$ cat src/rtl/moore_seq_tx.sv
// ---------------------------------------------------------------------------
// moore_seq_tx
//
// Serial pattern transmitter that feeds a sequence detector. On an accepted
// start it sends `reps` frames of `pattern` (MSB first, one bit per clock).
// Consecutive frames are separated by `gap` idle bit times. Every output is a
// flop that is decoded from the current state, so no input reaches an output
// combinationally. For the same reason the outputs trail the state register
// by one clock.
//
// Parameters
//   PAT_W      pattern length in bits (2..16)
//
// Ports
//   clk        in   rising-edge clock
//   reset      in   asynchronous active-high reset
//   start      in   begin a transmission (ignored unless idle and reps != 0)
//   pattern    in   [PAT_W] bits to serialize, MSB first
//   reps       in   [4] number of frames (0 = request ignored)
//   gap        in   [2] idle bit times between frames
//   x          out  serial data bit
//   x_valid    out  x carries a pattern bit
//   busy       out  transmission in progress
//   done       out  one-cycle pulse after the last bit of the last frame
//   frame_cnt  out  [4] frames fully sent in the current/most recent run
// ---------------------------------------------------------------------------
module moore_seq_tx #(
    parameter int PAT_W = 4
) (
    input  logic             clk,
    input  logic             reset,
    input  logic             start,
    input  logic [PAT_W-1:0] pattern,
    input  logic [3:0]       reps,
    input  logic [1:0]       gap,
    output logic             x,
    output logic             x_valid,
    output logic             busy,
    output logic             done,
    output logic [3:0]       frame_cnt
);

    localparam int IDX_W = (PAT_W > 1) ? $clog2(PAT_W) : 1;
    localparam logic [IDX_W-1:0] LAST_IDX = IDX_W'(PAT_W - 1);

    typedef enum logic [1:0] {
        IDLE  = 2'd0,
        SHIFT = 2'd1,
        GAP   = 2'd2,
        DONE  = 2'd3
    } state_e;

    state_e             state_q,     state_d;
    logic [PAT_W-1:0]   pat_q,       pat_d;
    logic [1:0]         gap_q,       gap_d;
    logic [3:0]         reps_left_q, reps_left_d;
    logic [IDX_W-1:0]   bit_idx_q,   bit_idx_d;
    logic [1:0]         gap_cnt_q,   gap_cnt_d;
    logic [3:0]         frame_cnt_q, frame_cnt_d;

    logic x_q,       x_d;
    logic x_valid_q, x_valid_d;
    logic busy_q,    busy_d;
    logic done_q,    done_d;

    // -----------------------------------------------------------------------
    // State and datapath registers
    // -----------------------------------------------------------------------
    // NOTE: sequential state is updated with non-blocking assignments so every
    // flop samples the pre-edge value of its neighbours, matching hardware.
    always_ff @(posedge clk or posedge reset) begin
        if (reset) begin
            state_q     <= IDLE;
            pat_q       <= '0;
            gap_q       <= '0;
            reps_left_q <= '0;
            bit_idx_q   <= '0;
            gap_cnt_q   <= '0;
            frame_cnt_q <= '0;
            x_q         <= 1'b0;
            x_valid_q   <= 1'b0;
            busy_q      <= 1'b0;
            done_q      <= 1'b0;
        end else begin
            state_q     <= state_d;
            pat_q       <= pat_d;
            gap_q       <= gap_d;
            reps_left_q <= reps_left_d;
            bit_idx_q   <= bit_idx_d;
            gap_cnt_q   <= gap_cnt_d;
            frame_cnt_q <= frame_cnt_d;
            x_q         <= x_d;
            x_valid_q   <= x_valid_d;
            busy_q      <= busy_d;
            done_q      <= done_d;
        end
    end

    // -----------------------------------------------------------------------
    // Next-state logic
    // -----------------------------------------------------------------------
    // NOTE: every signal assigned here gets a default first; a path that left
    // one unassigned would infer a latch.
    always_comb begin
        state_d     = state_q;
        pat_d       = pat_q;
        gap_d       = gap_q;
        reps_left_d = reps_left_q;
        bit_idx_d   = bit_idx_q;
        gap_cnt_d   = gap_cnt_q;
        frame_cnt_d = frame_cnt_q;

        case (state_q)
            IDLE: begin
                // The state machine reaches IDLE one clock before the
                // registered done pulse is visible. Holding off while done_q
                // is high makes a start that arrives during the pulse ignored,
                // as seen from the pins.
                if (start && (reps != 4'd0) && !done_q) begin
                    state_d     = SHIFT;
                    pat_d       = pattern;
                    gap_d       = gap;
                    reps_left_d = reps;
                    bit_idx_d   = '0;
                    gap_cnt_d   = '0;
                    frame_cnt_d = '0;
                end
            end

            SHIFT: begin
                if (bit_idx_q == LAST_IDX) begin
                    bit_idx_d   = '0;
                    frame_cnt_d = frame_cnt_q + 4'd1;
                    reps_left_d = reps_left_q - 4'd1;
                    if (reps_left_q == 4'd1) begin
                        state_d = DONE;
                    end else if (gap_q != 2'd0) begin
                        state_d   = GAP;
                        gap_cnt_d = gap_q;
                    end else begin
                        state_d = SHIFT;   // back-to-back frame, no bubble
                    end
                end else begin
                    bit_idx_d = bit_idx_q + IDX_W'(1);
                end
            end

            GAP: begin
                gap_cnt_d = gap_cnt_q - 2'd1;
                if (gap_cnt_q == 2'd1) begin
                    state_d = SHIFT;
                end
            end

            DONE: begin
                state_d = IDLE;
            end

            default: begin
                state_d = IDLE;
            end
        endcase
    end

    // -----------------------------------------------------------------------
    // Output decode (registered in the state process above)
    // -----------------------------------------------------------------------
    always_comb begin
        x_d       = 1'b0;
        x_valid_d = 1'b0;
        busy_d    = 1'b0;
        done_d    = 1'b0;

        case (state_q)
            SHIFT: begin
                x_d       = pat_q[LAST_IDX - bit_idx_q];
                x_valid_d = 1'b1;
                busy_d    = 1'b1;
            end
            GAP: begin
                busy_d = 1'b1;
            end
            DONE: begin
                done_d = 1'b1;
            end
            default: begin
                x_d = 1'b0;
            end
        endcase
    end

    assign x         = x_q;
    assign x_valid   = x_valid_q;
    assign busy      = busy_q;
    assign done      = done_q;
    assign frame_cnt = frame_cnt_q;

endmodule
$ cat config.mk
export PLATFORM = asap7
export DESIGN_NAME = moore_seq_tx
export DESIGN_NICKNAME = d
export VERILOG_FILES = /design/src/rtl/moore_seq_tx.sv
export SDC_FILE = /design/constraint.sdc
export NUM_CORES = 1
export LEC_CHECK = 0
export ABC_AREA = 1
export BUFFER_PORTS_ARGS = -buffer_cell BUFx2_ASAP7_75t_R
export CORE_UTILIZATION = 62
export CORNER = WC
export DETAILED_ROUTE_END_ITERATION = 8
export GPL_TIMING_DRIVEN = 0
export PLACE_DENSITY = 0.86
export SETUP_SLACK_MARGIN = 20.0
export SYNTH_ARGS = -nofsm -noshare
export SYNTH_HDL_FRONTEND = slang
export SYNTH_SLANG_ARGS = --single-unit
export TNS_END_PERCENT = 10
$ cat constraint.sdc
# times in ps, capacitances in fF
create_clock -name clk -period 660 [get_ports clk]
set_clock_uncertainty 15 [all_clocks]
set_input_delay 66 -clock clk [delete_from_list [all_inputs] [get_ports clk]]
set_output_delay 66 -clock clk [all_outputs]
set_load 1 [all_outputs]
After elaboration in Yosys (flattened, before gate mapping):

Index checks and enable logic that the tools add are counted.

* register bits: 24
* logic and storage cells: 67

* add/subtract/negate cells: 5
* $lt $le $gt $ge: 1
* equal/unequal tests: 11
* muxes and demuxes: 25
* reduce and logical (&&, ||, !) cells: 14

Operators with widths (count)
* 2-to-1 mux 2 bit: 10
* 2-to-1 mux 4 bit: 4
* case mux 4 bit (2 select lines): 2
* != test 2 bit, second input constant: 5
* case mux 2 bit (4 select lines): 1
* equality test 2 bit, second input constant: 3
* case mux 2 bit (3 select lines): 1
* AND reduction 3 bit: 2
* 2-to-1 mux 1 bit: 5
* AND reduction 5 bit: 1
* adder 4 x 1 -> 4 bit, second input constant: 1
* equality test 2 x 1 -> 1 bit, second input constant: 2
* equality test 4 x 1 -> 1 bit, second input constant: 1
* case mux 2 bit (2 select lines): 1
* AND reduction 2 bit: 2
* nonzero test 2 bit: 2
* nonzero test 4 bit: 1
* subtractor 4 x 1 -> 4 bit, second input constant: 1
* less-than comparator 2 x 3 -> 1 bit, second input constant: 1
* nonzero test 3 bit: 1
* adder 2 x 1 -> 2 bit, second input constant: 1
* binary-select mux 1 bit (select 2 bit): 1
* logical AND 1 bit: 2
* logical NOT 2 bit: 1
* other kinds (4): 4

Depth between registers and ports, before layout:

Gate-level depths: netlist of the first run.

* depth after elaboration: 5
* mapped depth: 8
* gate-level depth less buffers: 7

Worst setup path after synthesis of the first run:

Ideal clock, no wire load.

* path kind: register to register
* from: register state_q[0]
* to: register state_q[0]
* setup time: 37.2 ps
* data arrival time: 310.2 ps
* required time: 607.8 ps
* setup slack: 297.6 ps
* cell stages (with the launch flop): 9
* path buffers: 2
* clock period less this slack: 362.4 ps
* cells stage by stage: DFFASRHQNx1 BUFx12f INVx3 NAND2x1 NOR2x1 BUFx3 NOR2x1 OAI21x1 OAI21x1

* cells in the longest elaborated chain, start to end: 3
* elaborated cells on any way between the ends: 9

Ends and longest elaborated chain
* from (decl): RTL line 53 `state_e state_q, state_d;`
* from (signal assigned): RTL line 85 `state_q <= state_d;`
* equality test 2 bit, or another cell as far along: RTL line 113 `case (state_q)`
* != test 2 bit (no line)
* AND reduction 3 bit (no line)

Several ways; a longest one is shown, not always the timed one.
A chain may end at the register's enable or synchronous reset.

Worst setup path in the final report of the first run:

Same ends and word-level chain as after synthesis.

==> impl_metrics.ini, run 1 <==
[timing]
drv_slew = 0
grt_setup_unrepaired = no
hold_violations = 0
tightest_slew_ps = 126
max_clock_freq_mhz = 2550
tns_ps = 0
fin_crit_sh_pct = 59.4
fin_ws_ps = 268
max_slew_margin_pct = 60.8
finalSetupViolCount = 0
layout_min_cycle_time_ps = 392

[placement]
routabilityCongestion = 0.483
dpl.hpwl_um = 289
post-place-ws_ps = 273
dp.cells = 245
io_buffers = 20
dpl-instance-area_um2 = 25.9

[final_layout]
syn2layout_area_growth_pct = 21.6
stdcell_area_um2 = 27.1
fillers = 169
num_antenna_cells = 0
drive_gt1_share_pct = 27.9
final_nets = 229
post-route-util_pct = 80.3
instances_no_fill = 257

[power_and_ir_drop]
p_comb_share_pct = 62.0
p_seq_share_pct = 29.9
clock_power_share_pct = 8.1
power_switching_mw = 0.0989
power_density_nw_per_um2 = 8030
internal-power_mw = 0.118
ir_worst_vdd_v = 0.00255
switching_share_pct = 45.5
leakagePower_nw = 243

[clock_tree]
cts_sinks = 24
clk_pin_slew_worst_paths_ps = 60
clk_latency_ps = 73
cts_tree = built
clock_path_buffers = 2
cts_root_buf = BUFx2
numCtsBuffers = 3
cts-htree-levels = 1

[floorplan]
ios = 21
coreArea_um2 = 33.7
die_w_um = 7.99
num_rows = 21
die_area_um2 = 63.8
initial_core_util_pct = 66.1
die_h_um = 7.99

[drt]
vias = 1507
drt-initial-drc-count = 21
routed_via_density = 5.86
drcViolationCount = 0
totalWireLength_um = 370
antenna_left = 0
drtPass1Iterations = 2
wire_per_inst_um = 1.44

[global_routing]
globalRoutem3Util_pct = 15.8
grt_usage_pct = 7.28
grt_pass1_vias = 1475
grt_max_degree = 25
overflow = 0
busiest_layer = M3
grt_pass1_wl_um = 621
use_m2_pct = 15.1
use_m4_pct = 1.27

[worst_setup_path]
r2r_setup_slack_ps = 268
critPathTopFamily = flip-flops
critPathLaunchType = flop
path_class = reg2reg
cp_cell_sequence = BUFx12f, INVx3, NAND2x1, NOR2x1, BUFx3, NOR2x1, OAI21x1, OAI21x1
worstPathRequired_ps = 697
worstPathMaxFanout = 10
max_stage_delay_ps = 112
crit_slowest_cell = DFFASRHQNx1
arrival_ps = 429
worst-path-buf-inv = 3
end_kind = flop

[yosys]
ys_top_cells_by_area = DFFASRHQNx1, OAI21x1, NAND2x1, INVx1, AOI21x1
synth_cells = 160
synth_top_area_share_pct = 40.9
syn_area_per_cell_um2 = 0.139
yosysUniqueCellTypes = 26
synth_seq_area_share_pct = 40.9
synth-seq-cells = 24
yosysWarnings = 1
synth_top_cell_by_area = DFFASRHQNx1
syn_area_um2 = 22.2

[outcome]
status = complete, no violations

[job]
cap_violations = 0

[hold_path]
hold_class = in2reg
==> synthesized netlist by cell type <==
library cell / instances
BUFx12f: 2
BUFx3: 2
AOI22x1: 1
OA21x2: 7
INVx3: 1
INVx2: 1
NOR2x1: 8
TIEHIx1: 1
NOR2x2: 1
AND3x1: 1
AO21x1: 9
AOI21x1: 7
BUFx5: 1
AO22x1: 1
INVx1: 26
OAI21x1: 30
DFFASRHQNx1: 24
OR3x1: 1
INVx8: 1
NAND2x2: 3
XOR2x2: 3
NAND3x1: 3
AND2x2: 2
OA22x2: 2
BUFx2: 2
NAND2x1: 20
==> worst paths after layout <==
check / startpoint / to / depth (start not counted)
hold / removal: reps[0] / reps_left_q[0]$_DFFE_PP0P_ / 3
setup reg to reg: state_q[0]$_DFFE_PP0P_ / state_q[0]$_DFFE_PP0P_ / 8
hold reg to reg: pat_q[2]$_DFFE_PP0P_ / pat_q[2]$_DFFE_PP0P_ / 2
setup / recovery: state_q[0]$_DFFE_PP0P_ / state_q[0]$_DFFE_PP0P_ / 8
min in group asynchronous: reset / x_valid$_DFF_PP0_ / 3
max in group asynchronous: reset / state_q[1]$_DFFE_PP0P_ / 4
==> worst reg2reg max path, stage by stage, from the launching register on <==
cell	delay, ps
DFFASRHQNx1	112
BUFx12f	39
INVx3	16
NAND2x1	33
NOR2x1	28
BUFx3	51
NOR2x1	29
OAI21x1	25
OAI21x1	23
==> cell usage in the layout (no fill, tap or decap) <==
cell | Yosys | final
BUFx3 | 2 | 2
AOI22x1 | 1 | 1
INVx8 | 1 | 1
TIEHIx1 | 1 | 24
AOI21x1 | 7 | 7
BUFx2 | 2 | 31
AO21x1 | 9 | 9
OAI21x1 | 30 | 30
NAND2x1 | 20 | 20
NAND2x2 | 3 | 3
INVx1 | 26 | 26
AND2x2 | 2 | 2
BUFx5 | 1 | 1
DFFASRHQNx1 | 24 | 24
BUFx12f | 2 | 2
AO22x1 | 1 | 1
INVx2 | 1 | 1
XOR2x2 | 3 | 3
OA22x2 | 2 | 2
BUFx6f | 0 | 2
INVx3 | 1 | 1
OA21x2 | 7 | 7
OR3x1 | 1 | 1
NOR2x1 | 8 | 8
NAND3x1 | 3 | 3
NOR2x2 | 1 | 1
AND3x1 | 1 | 1
BUFx8 | 0 | 1
==> through the flow <==
step           hold WS (ps)  total power, mW
6_report               6.02            0.217
5_1_grt                3.60            0.226
4_1_cts                4.25            0.217
3_5_place_dp           89.3            0.200
3_3_place_gp           89.9            0.197
2_1_floorplan          60.6            0.182
==> state kept, by name, summed over array words and instances, names as in the netlist <==
register     count
gap_cnt_q        2
reps_left_q      4
frame_cnt        4
bit_idx_q        2
busy             1
gap_q            2
done             1
x                1
pat_q            4
x_valid          1
state_q          2
==> cell type report <==
type                    instances  area [µm²]  area share [%]
repair buffers                 28        2.19            8.08
inverters                      29        1.41            5.23
clock buffers                   4       0.394            1.45
flip-flops and latches         24        9.10            33.6
multi-input cells              99        10.7            39.7
plain buffers                   7       0.962            3.56
tie cells                      24        1.05            3.88
well taps                      42        1.22            4.53
==> power by group through the flow <==
stage                     clock, mW  sequential (mW)  combinational [mW]
final                        0.0176           0.0650               0.135
after global routing         0.0186           0.0660               0.141
after CTS                    0.0179           0.0650               0.134
after detailed placement          0           0.0660               0.134
after global placement            0           0.0657               0.131
after floorplan                   0           0.0643               0.118
==> cell families (layout without fill, tap and decap cells) <==
family	count (synthesis)	in the layout	share of synthesized area, %
DFF	24	24	40.9
other	1	24	0.197
AOI/OAI and AO/OA	57	57	28.7
and+or+nand+nor	39	39	17.4
buffers and inverters	36	68	10.7
xor gates and xnor gates	3	3	2.16
==> per-layer routing <==
| metal | share of wire (%) | wire, µm |
|---|---|---|
| M2 | 34 | 127 |
| M3 | 53 | 196 |
| M4 | 6.5 | 24 |
| M5 | 5.7 | 21 |
| M6 | 0 | 0 |
| M7 | 0 | 0 |
==> repair_timing <==
action / 4_1_cts / 5_1_grt
hold buffers: 5 / 1
resized for setup: 0 / 0
setup buffers: 0 / 0
hold endpoints to repair: 5 / 7
(Power assumes the default switching activity.)
==> run 2, diff against run 1 <==
--- a/config.mk
+++ b/config.mk
@@ -5,13 +5,13 @@
 export SDC_FILE = /design/constraint.sdc
 export NUM_CORES = 1
 export LEC_CHECK = 0
-export ABC_AREA = 1
+export ABC_AREA = 0
 export BUFFER_PORTS_ARGS = -buffer_cell BUFx2_ASAP7_75t_R
-export CORE_UTILIZATION = 62
+export CORE_UTILIZATION = 57
 export CORNER = WC
 export DETAILED_ROUTE_END_ITERATION = 8
 export GPL_TIMING_DRIVEN = 0
-export PLACE_DENSITY = 0.86
+export PLACE_DENSITY = 0.8
 export SETUP_SLACK_MARGIN = 20.0
 export SYNTH_ARGS = -nofsm -noshare
 export SYNTH_HDL_FRONTEND = slang
==> constraint.sdc (replaced) <==
# times in ps, capacitances in fF
create_clock -name clk -period 410 [get_ports clk]
set_clock_uncertainty 15 [all_clocks]
set_input_delay 41 -clock clk [delete_from_list [all_inputs] [get_ports clk]]
set_output_delay 41 -clock clk [all_outputs]
set_load 1 [all_outputs]
==> run 2 against run 1 <==
Effect of this change: cell area shrank 2.0%; setup slack got worse by 240 ps; critical path type unchanged; via count rose by 2.7%; non-clock buffer count is 17 higher; synthesized cell count decreased by 11%; hold slack got worse by 3.5 ps; count of clock-buffer cells in the layout stayed put; final cell count fell by 1.2%; sequential share of layout area up 0.70 points; power is 53% higher; largest power group unchanged.
==> impl_metrics.ini, run 2 <==
[drt]
routed_via_density = 6.09
wire_per_inst_um = 1.44
vias = 1548
totalWireLength_um = 366
drcViolationCount = 0
drt-initial-drc-count = 16
antenna_left = 0
drtPass1Iterations = 4

[worst_setup_path]
worstPathRequired_ps = 443
arrival_ps = 412
r2r_setup_slack_ps = 31
timing.rr.start = bit_idx_q[1]$_DFFE_PP0P_
worstPathMaxFanout = 9
rr_worst_depth = 7
r2r-end = frame_cnt[3]$_DFFE_PP0P_
end_kind = flop
critPathLaunchType = flop
path_class = reg2reg

[yosys]
synth_top_area_share_pct = 44.5
synth_cells = 142
yosysUniqueCellTypes = 34
synth-async-reset-ratio_pct = 100
synth_seq_area_share_pct = 44.5
ys_top_cells_by_area = DFFASRHQNx1, INVx1, OA211x2, OA21x2, NAND2x1
netlist_top_cells_count = DFFASRHQNx1, INVx1, NAND2x1, OA21x2, OA211x2
synth-seq-cells = 24
ys.flop_type = DFFASRHQNx1
syn_area_um2 = 20.5
syn_area_per_cell_um2 = 0.144
synth_top_cell_by_area = DFFASRHQNx1
yosysWarnings = 1

[placement]
dpl.hpwl_um = 270
routabilityCongestion = 0.498
io_buffers = 20
dpl-instance-area_um2 = 24.1
dp.cells = 227

[timing]
fin_crit_sh_pct = 92.4
max_slew_margin_pct = 68.9
tightest_slew_ps = 99.7
max_clock_freq_mhz = 2640
drv_slew = 0
layout_min_cycle_time_ps = 379
tns_ps = 0
grt_setup_unrepaired = yes
finalSetupViolCount = 0
hold_violations = 0

[global_routing]
grt_max_degree = 25
grt_pass1_wl_um = 620
grt_pass1_vias = 1412
overflow = 0
grt_usage_pct = 7.19

[final_layout]
stdcell_area_um2 = 26.5
final_common_cell = BUFx2
drive_gt1_share_pct = 42.5
instances_no_fill = 254
final_nets = 226
seq_area_um2 = 9.10
fillers = 156
multi_input_area_um2 = 9.35
num_antenna_cells = 0
syn2layout_area_growth_pct = 29.6
final_cell_mix = BUFx2, DFFASRHQNx1, TIEHIx1

[clock_tree]
clk_pin_slew_worst_paths_ps = 60
cts_tree = built
cts_root_buf = BUFx2
clk_latency_ps = 72
cts_sinks = 24
cts-htree-levels = 1
numCtsBuffers = 3
clock_path_buffers = 2

[floorplan]
coreArea_um2 = 33.7
die_area_um2 = 63.8
die_w_um = 7.99
ios = 21
initial_core_util_pct = 60.7
die_h_um = 7.99
num_rows = 21

[power_and_ir_drop]
ir_worst_vdd_v = 0.00403
power_density_nw_per_um2 = 12500
leakagePower_nw = 246

[hold_path]
holdPathStages = 3
hp-start = gap[1]
hold_class = in2reg
holdPathEnd = gap_q[1]$_DFFE_PP0P_

[outcome]
status = complete, no violations

[job]
cap_violations = 0
-- run 2: changes by cell type after synthesis, moves of 3 or more --
cell     delta
AO21x1      -3
OA21x2      +3
AND3x1      +4
NAND3x1     -3
NAND2x1     -9
AOI21x1     -4
OA211x2     +9
OAI21x1    -27
OAI22x1     +4
NOR2x1      -5
AND4x1      +3
-- run 2: layer usage --
layer | vias up | track usage, % | part of all wire [%] | wire length (µm)
M1 | 603 | - | - | -
M2 | 828 | 15.6 | 36 | 132
M3 | 103 | 15.1 | 52 | 190
M4 | 14 | 2.28 | 9.0 | 33
M5 | 0 | 2.12 | 2.7 | 10
M6 | 0 | 0 | 0 | 0
M7 | - | 0 | 0 | 0
-- run 2: logic make-up (layout without fill, tap and decap cells) --
group | count (synthesis) | count (layout) | synth area share [%]
AO/OA/AOI/OAI | 44 | 44 | 26.5
XOR/XNOR | 2 | 2 | 1.57
buffers and inverters | 34 | 81 | 9.62
flip-flops | 24 | 24 | 44.5
other | 1 | 24 | 0.214
AND/OR/NAND/NOR | 37 | 37 | 17.6
-- run 2: worst max-delay path by stage --
stage | start | endpoint | cells past startpoint
after floorplan | state_q[1]$_DFFE_PP0P_ | state_q[0]$_DFFE_PP0P_ | 6
after global placement | state_q[1]$_DFFE_PP0P_ | state_q[0]$_DFFE_PP0P_ | 6
after detailed placement | state_q[1]$_DFFE_PP0P_ | state_q[0]$_DFFE_PP0P_ | 6
after CTS | bit_idx_q[0]$_DFFE_PP0P_ | frame_cnt[3]$_DFFE_PP0P_ | 6
after global routing | bit_idx_q[1]$_DFFE_PP0P_ | frame_cnt[3]$_DFFE_PP0P_ | 7
final | bit_idx_q[1]$_DFFE_PP0P_ | frame_cnt[3]$_DFFE_PP0P_ | 7
-- run 2: area by class of cell --
type | instances | share of cell area [%]
Buffer | 9 | 3.69
Sequential cell | 24 | 34.3
Timing Repair Buffer | 43 | 12.4
Inverter | 25 | 4.29
Tie cell | 24 | 3.96
Multi-Input combinational cell | 83 | 35.3
Tap cell | 42 | 4.62
Clock buffer | 4 | 1.49
-- run 2: timing repair --
action / 4_1_cts / 5_1_grt
endpoints found under the hold margin: 9 / 5
hold buffers: 9 / 4
setup buffers: 1 / 7
gates resized for setup: 3 / 1
endpoints found under the setup margin: 4 / 2
pin swaps: 1 / 2
-- run 2: through the flow --
step | worst slack [ps] | total power, mW | utilization (%) | hold slack [ps]
6_report | 31.0 | 0.332 | 78.7 | 2.54
3_5_place_dp | 0.325 | 0.292 | 71.7 | 66.5
5_1_grt | 18.0 | 0.345 | 78.7 | 0.487
4_1_cts | 13.8 | 0.323 | 75.3 | 0.916
2_1_floorplan | 22.7 | 0.265 | - | 33.9
3_3_place_gp | 1.54 | 0.289 | 71.7 | 65.8
-- run 2: where the power goes --
part           total [mW]  switching, mW  internal, mW
combinational       0.190         0.0877         0.102
clock              0.0280         0.0157        0.0123
sequential          0.114         0.0213        0.0928
total               0.332          0.125         0.207
-- run 2: worst max-delay path, stage by stage (launching register included) --
cell	delay, ps
DFFASRHQNx1	106
BUFx6f	41
NOR3x1	30
AO21x1	36
BUFx6f	32
AO31x2	32
AO32x1	36
BUFx3	25
